[config.mk]
export PLATFORM = ihp-sg13g2
export DESIGN_NAME = ntt_bank_write_arbiter_flat
export DESIGN_NICKNAME = d
export VERILOG_FILES = /design/src/rtl/ntt_bank_write_arbiter_if.sv /design/src/rtl/ntt_bank_write_arbiter.sv /design/src/flat_wrapper.sv
export SDC_FILE = /design/constraint.sdc
export NUM_CORES = 1
export LEC_CHECK = 0
export BUFFER_PORTS_ARGS = -buffer_cell sg13g2_buf_2
export CAP_MARGIN = 5
export CELL_PAD_IN_SITES_DETAIL_PLACEMENT = 0
export CELL_PAD_IN_SITES_GLOBAL_PLACEMENT = 2
export CORE_MARGIN = 18
export CORE_UTILIZATION = 33
export CTS_CLUSTER_DIAMETER = 120
export DETAILED_ROUTE_END_ITERATION = 8
export PLACE_DENSITY_LB_ADDON = 0.1
export SLEW_MARGIN = 20
export SYNTH_ARGS = -nofsm -noshare
export SYNTH_HDL_FRONTEND = slang
export SYNTH_SLANG_ARGS = --single-unit
[constraint.sdc]
create_clock -name clk -period 2.1 [get_ports clk]
set_input_delay 0.105 -clock clk [delete_from_list [all_inputs] [get_ports clk]]
set_output_delay 0.105 -clock clk [all_outputs]
set_load 0.1 [all_outputs]
[src/rtl/ntt_bank_write_arbiter_if.sv]
// rtl/ntt_bank_write_arbiter_if.sv - two-requester write bus into the NTT bank arbiter
interface ntt_bank_write_arbiter_if #(
    parameter int N = 16,
    parameter int S = 4,
    parameter int A = 8
);
    localparam int SEL_W = $clog2(S);

    logic             req0_valid;
    logic             req0_ready;
    logic [SEL_W-1:0] req0_bank;
    logic [A-1:0]     req0_addr;
    logic [N-1:0]     req0_data;

    logic             req1_valid;
    logic             req1_ready;
    logic [SEL_W-1:0] req1_bank;
    logic [A-1:0]     req1_addr;
    logic [N-1:0]     req1_data;

    modport master (
        output req0_valid, req0_bank, req0_addr, req0_data,
        output req1_valid, req1_bank, req1_addr, req1_data,
        input  req0_ready, req1_ready
    );

    modport slave (
        input  req0_valid, req0_bank, req0_addr, req0_data,
        input  req1_valid, req1_bank, req1_addr, req1_data,
        output req0_ready, req1_ready
    );
endinterface

[src/rtl/ntt_bank_write_arbiter.sv]
// rtl/ntt_bank_write_arbiter.sv - round-robin arbiter and 1-to-S demux for the NTT bank write port
module ntt_bank_write_arbiter #(
    parameter int N = 16,
    parameter int S = 4,
    parameter int A = 8
) (
    input  logic                              clk,
    input  logic                              rst,
    ntt_bank_write_arbiter_if.slave           bus,
    output logic [(2**$clog2(S))-1:0]         o_bank_we,
    output logic [A-1:0]                      o_bank_addr,
    output logic [(2**$clog2(S))*N-1:0]       o_bank_data,
    output logic                              o_last_grant,
    output logic [15:0]                       o_conflict_cnt,
    output logic                              o_bad_bank
);
    localparam int SEL_W = $clog2(S);
    localparam int SP    = 2**SEL_W;

    logic [SP-1:0]    r_bank_we;
    logic [A-1:0]     r_bank_addr;
    logic [SP*N-1:0]  r_bank_data;
    logic             r_last_grant;
    logic [15:0]      r_conflict_cnt;
    logic             r_bad_bank;

    logic             w_both;
    logic             w_gnt0;
    logic             w_gnt1;
    logic             w_xfer;
    logic [SEL_W-1:0] w_sel_bank;
    logic [A-1:0]     w_sel_addr;
    logic [N-1:0]     w_sel_data;
    logic             w_bank_ok;
    logic [SP-1:0]    w_we_onehot;
    logic [SP*N-1:0]  w_data_demux;

    // Under contention the requester that did not win last time goes next.
    assign w_both = bus.req0_valid && bus.req1_valid;
    assign w_gnt0 = bus.req0_valid && (!bus.req1_valid || r_last_grant);
    assign w_gnt1 = bus.req1_valid && (!bus.req0_valid || !r_last_grant);
    assign w_xfer = w_gnt0 || w_gnt1;

    assign bus.req0_ready = w_gnt0;
    assign bus.req1_ready = w_gnt1;

    assign w_sel_bank = w_gnt1 ? bus.req1_bank : bus.req0_bank;
    assign w_sel_addr = w_gnt1 ? bus.req1_addr : bus.req0_addr;
    assign w_sel_data = w_gnt1 ? bus.req1_data : bus.req0_data;

    // Out-of-range indices only exist when S is not a power of two.
    generate
        if (S == SP) begin : g_full_range
            assign w_bank_ok = 1'b1;
        end else begin : g_partial_range
            assign w_bank_ok = (w_sel_bank < SEL_W'(S));
        end
    endgenerate

    assign w_we_onehot = SP'(1) << w_sel_bank;

    always_comb begin
        w_data_demux = '0;
        for (int k = 0; k < SP; k++) begin
            if (w_sel_bank == SEL_W'(k)) begin
                w_data_demux[k*N +: N] = w_sel_data;
            end
        end
    end

    always_ff @(posedge clk or posedge rst) begin
        if (rst) begin
            r_bank_we      <= '0;
            r_bank_addr    <= '0;
            r_bank_data    <= '0;
            r_last_grant   <= 1'b1;
            r_conflict_cnt <= '0;
            r_bad_bank     <= 1'b0;
        end else begin
            if (w_xfer && w_bank_ok) begin
                r_bank_we   <= w_we_onehot;
                r_bank_data <= w_data_demux;
            end else begin
                r_bank_we   <= '0;
                r_bank_data <= '0;
            end
            if (w_xfer) begin
                r_bank_addr  <= w_sel_addr;
                r_last_grant <= w_gnt1;
            end
            if (w_xfer && !w_bank_ok) begin
                r_bad_bank <= 1'b1;
            end
            if (w_both && (r_conflict_cnt != 16'hFFFF)) begin
                r_conflict_cnt <= r_conflict_cnt + 16'd1;
            end
        end
    end

    assign o_bank_we      = r_bank_we;
    assign o_bank_addr    = r_bank_addr;
    assign o_bank_data    = r_bank_data;
    assign o_last_grant   = r_last_grant;
    assign o_conflict_cnt = r_conflict_cnt;
    assign o_bad_bank     = r_bad_bank;
endmodule

[src/flat_wrapper.sv]
// flat-port wrapper written by rule: the top's interface ports become plain ports
module ntt_bank_write_arbiter_flat 
#(
    parameter int N = 16,
    parameter int S = 4,
    parameter int A = 8
)
  (clk, rst, o_bank_we, o_bank_addr, o_bank_data, o_last_grant, o_conflict_cnt, o_bad_bank, bus_req0_valid, bus_req0_bank, bus_req0_addr, bus_req0_data, bus_req1_valid, bus_req1_bank, bus_req1_addr, bus_req1_data, bus_req0_ready, bus_req1_ready);
  ntt_bank_write_arbiter_if #(.N(N), .S(S), .A(A)) bus_i ();
  input  logic clk;
  input  logic rst;
  output logic [(2**$clog2(S))-1:0] o_bank_we;
  output logic [A-1:0] o_bank_addr;
  output logic [(2**$clog2(S))*N-1:0] o_bank_data;
  output logic o_last_grant;
  output logic [15:0] o_conflict_cnt;
  output logic o_bad_bank;
  input wire logic [$bits(bus_i.req0_valid)-1:0] bus_req0_valid;
  input wire logic [$bits(bus_i.req0_bank)-1:0] bus_req0_bank;
  input wire logic [$bits(bus_i.req0_addr)-1:0] bus_req0_addr;
  input wire logic [$bits(bus_i.req0_data)-1:0] bus_req0_data;
  input wire logic [$bits(bus_i.req1_valid)-1:0] bus_req1_valid;
  input wire logic [$bits(bus_i.req1_bank)-1:0] bus_req1_bank;
  input wire logic [$bits(bus_i.req1_addr)-1:0] bus_req1_addr;
  input wire logic [$bits(bus_i.req1_data)-1:0] bus_req1_data;
  output wire logic [$bits(bus_i.req0_ready)-1:0] bus_req0_ready;
  output wire logic [$bits(bus_i.req1_ready)-1:0] bus_req1_ready;
  assign bus_i.req0_valid = bus_req0_valid;
  assign bus_i.req0_bank = bus_req0_bank;
  assign bus_i.req0_addr = bus_req0_addr;
  assign bus_i.req0_data = bus_req0_data;
  assign bus_i.req1_valid = bus_req1_valid;
  assign bus_i.req1_bank = bus_req1_bank;
  assign bus_i.req1_addr = bus_req1_addr;
  assign bus_i.req1_data = bus_req1_data;
  assign bus_req0_ready = bus_i.req0_ready;
  assign bus_req1_ready = bus_i.req1_ready;
  ntt_bank_write_arbiter #(.N(N), .S(S), .A(A)) u_core (.clk(clk), .rst(rst), .bus(bus_i), .o_bank_we(o_bank_we), .o_bank_addr(o_bank_addr), .o_bank_data(o_bank_data), .o_last_grant(o_last_grant), .o_conflict_cnt(o_conflict_cnt), .o_bad_bank(o_bad_bank));
endmodule
==> results.cfg <==
[synthesis]
synth_flop_cell = dfrbpq_1
yosysUniqueCellTypes = 32
synth_cells = 301
synth_area_um2 = 6793
ys_seq_area_share_pct = 67.07
syn_area_per_cell_um2 = 22.57
synth_seq_cells = 93
synth_nets = 357
yosysWarnings = 1

[routing]
wl_metal2_mm = 7.948
routed_via_density = 5.307
drt_iter0_markers = 62
route.metal3.wl_mm = 6.773
ant_nets = 0
finalWirelength_mm = 14.79
wl_per_cell_um = 29.70
drc = 0
topRoutingLayerUsed = Metal4
via_count = 2643
wl_metal4_um = 68
drt_first_pass_iters = 4

[clocking]
cts_max_level = 4
cts_tree = built
root_buffer = buf_8
clock_path_buffers = 2
clkTransAtPathRegs_ps = 30
clock-sinks = 93
cts_buffers = 17
insertion_delay_ps = 300

[sta]
max_freq_mhz = 657.2
post-route-min-period_ps = 1522
drv_slew = 0
slew_headroom_pct = 84.74
drv_fanout = 1
finalHoldViolations = 0
tightest_slew_ps = 382.7
skew_ps = 5.053
worst_slack_ps = 578.3
grt_setup_unrepaired = no
setup_viol_count_final = 0
finalSetupTns_ps = 0
min_period_over_period_pct = 72.46

[worst_setup_path]
required_ps = 2000
endpoint_kind = output port
startpoint_type = flip-flop
crit_slowest_cell = buf_2
path_cells = nand2b_2 -> nand2_2 -> inv_8 -> buf_2 -> buf_1 -> buf_2
crit_family = buffers and inverters
crit_type = reg2out
crit_fanout = 8
slowest_delay_ps = 260
cp.arrival_ps = 1420
cpMostUsedCell = buf_2
path_buf_inv = 4

[placement]
dp_hpwl_mm = 11.81
placed_area_um2 = 8246
post-place-ws_ps = 553.8
portBuffers = 150
place_congestion = 0.5099

[pwr]
p_leak_nw = 741.9
power_density_nw_per_um2 = 579.8
ir_drop_uv = 9637
finalPower_w = 0.005301

[floorplanning]
die_x_um = 179.5
num_io_pins = 152
taps = 0
die_y_um = 179.5
die_area_um2 = 32210
placementRows = 37
initial_core_util_pct = 33.96
core_um2 = 20010

[global_route]
grt_antenna_before_repair = 0
grt_pass1_vias = 3007
grt-ovfl-total = 0
grtUsageTotal_pct = 6.255
grt_start_max_net_pins = 17
grt_pass1_wl_mm = 22.04

[outcome]
violations = max-fanout violations
status = complete, but fails checks

[final_layout]
diodes = 0
finalInstanceArea_um2 = 9143
nNetsFinal = 553
areaGrowthSynthToFinish_pct = 34.59
fin_util_pct = 45.70
drive_gt1_share_pct = 35.54

[flow_run]
maxCapViolations = 0

[hold_path]
hold_class = in2reg
[stage by stage]
| step | cells | hold slack [ps] |
|---|---|---|
| 6_report | 498 | 25.42 |
| 3_3_place_gp | 470 | 282.6 |
| 5_1_grt | 498 | 12.97 |
| 3_5_place_dp | 470 | 286.4 |
| 2_1_floorplan | 301 | 216.7 |
| 4_1_cts | 498 | 12.98 |
[state kept, by name, summed over array words and instances, names as in the netlist]
signal,cells
u_core.o_bank_data,64
u_core.o_conflict_cnt,16
u_core.o_bank_addr,8
u_core.o_bank_we,4
u_core.o_last_grant,1
[synth_stat cells (3+ instances only)]
master	n	area share, %
dfrbpq_1	93	67
and2_1	71	9.5
mux2_1	26	6.9
inv_1	13	1.0
o21ai_1	11	1.5
a22oi_1	10	1.6
nand3_1	9	1.2
a21oi_1	7	0.93
buf_2	7	0.93
nand2_1	7	0.75
nor2_1	6	0.64
nand4_1	5	0.80
xnor2_1	5	1.1
and4_1	4	0.85
nor2b_1	4	0.53
buf_8	3	1.0
[metal layers]
metal / GRT usage [%] / vias to the layer above
Metal5: 0 / -
Metal4: 0 / 0
Metal3: 10.25 / 10
Metal2: 15.30 / 1152
Metal1: - / 1481
[report_power, final]
| group | switching [W] | internal [W] |
|---|---|---|
| Combinational | 0.000743 | 0.000229 |
| Sequential | 0.0000606 | 0.00260 |
| Clock | 0.000527 | 0.00114 |
[layout make-up]
type | instances | area (um2)
fill | 1186 | 10860
sequential | 93 | 4556
multi-input combinational | 180 | 1978
timing repair buffer | 190 | 1747
clock buffer | 17 | 749.3
inverter | 14 | 88.91
clock inverter | 3 | 16.33
tie | 1 | 7.258
[logic make-up after synthesis]
family,after synthesis,share of synthesized area [%]
compound gates,32,4.802
simple gates,117,16.29
buf+inv,27,3.713
xor+xnor,5,1.068
mux,26,6.945
flops,93,67.07
other cells,1,0.1068
[worst paths after layout]
kind	from	to	slack, ps	cells past startpoint
max in group asynchronous	rst	u_core.o_bank_data[57]$_DFF_PP0_	1390	5
hold / removal	bus_req0_addr[0]	u_core.o_bank_addr[0]$_DFFE_PP0P_	30	3
hold reg to reg	u_core.o_conflict_cnt[7]$_DFFE_PP0P_	u_core.o_conflict_cnt[7]$_DFFE_PP0P_	300	1
setup / recovery	u_core.o_last_grant$_DFFE_PP1P_	bus_req1_ready	580	6
min in group asynchronous	rst	u_core.o_bank_addr[0]$_DFFE_PP0P_	160	2
setup reg to reg	u_core.o_last_grant$_DFFE_PP1P_	u_core.o_bank_data[7]$_DFF_PP0_	610	7
[tightest hold or removal path, stage by stage]
cell and delay, ps:
buf_2 60, a22oi_1 60, o21ai_1 30
[layout by cell type (no fill, tap or decap)]
cell,n
a21o_1,2
a21oi_1,7
a221oi_1,2
a22oi_1,10
and2_1,71
and4_1,4
buf_1,27
buf_16,16
buf_2,154
buf_8,2
dfrbpq_1,93
dlygate4sd3_1,8
inv_1,16
inv_8,1
mux2_1,26
nand2_1,7
nand2_2,1
nand2b_1,1
nand2b_2,1
nand3_1,9
nand3b_1,2
nand4_1,5
nor2_1,6
nor2b_1,4
nor2b_2,1
nor3_1,1
nor4_1,1
nor4_2,1
o21ai_1,11
or2_1,1
or4_1,1
tielo,1
xnor2_1,5
[timing repair]
item / in CTS / in global routing
hold buffers: 8 / 0
setup buffers: 0 / 0
resized for setup: 0 / 0
endpoints found under the hold margin: 8 / 0
endpoints found under the setup margin: 0 / 0
Power figures use the tool's default switching activity.
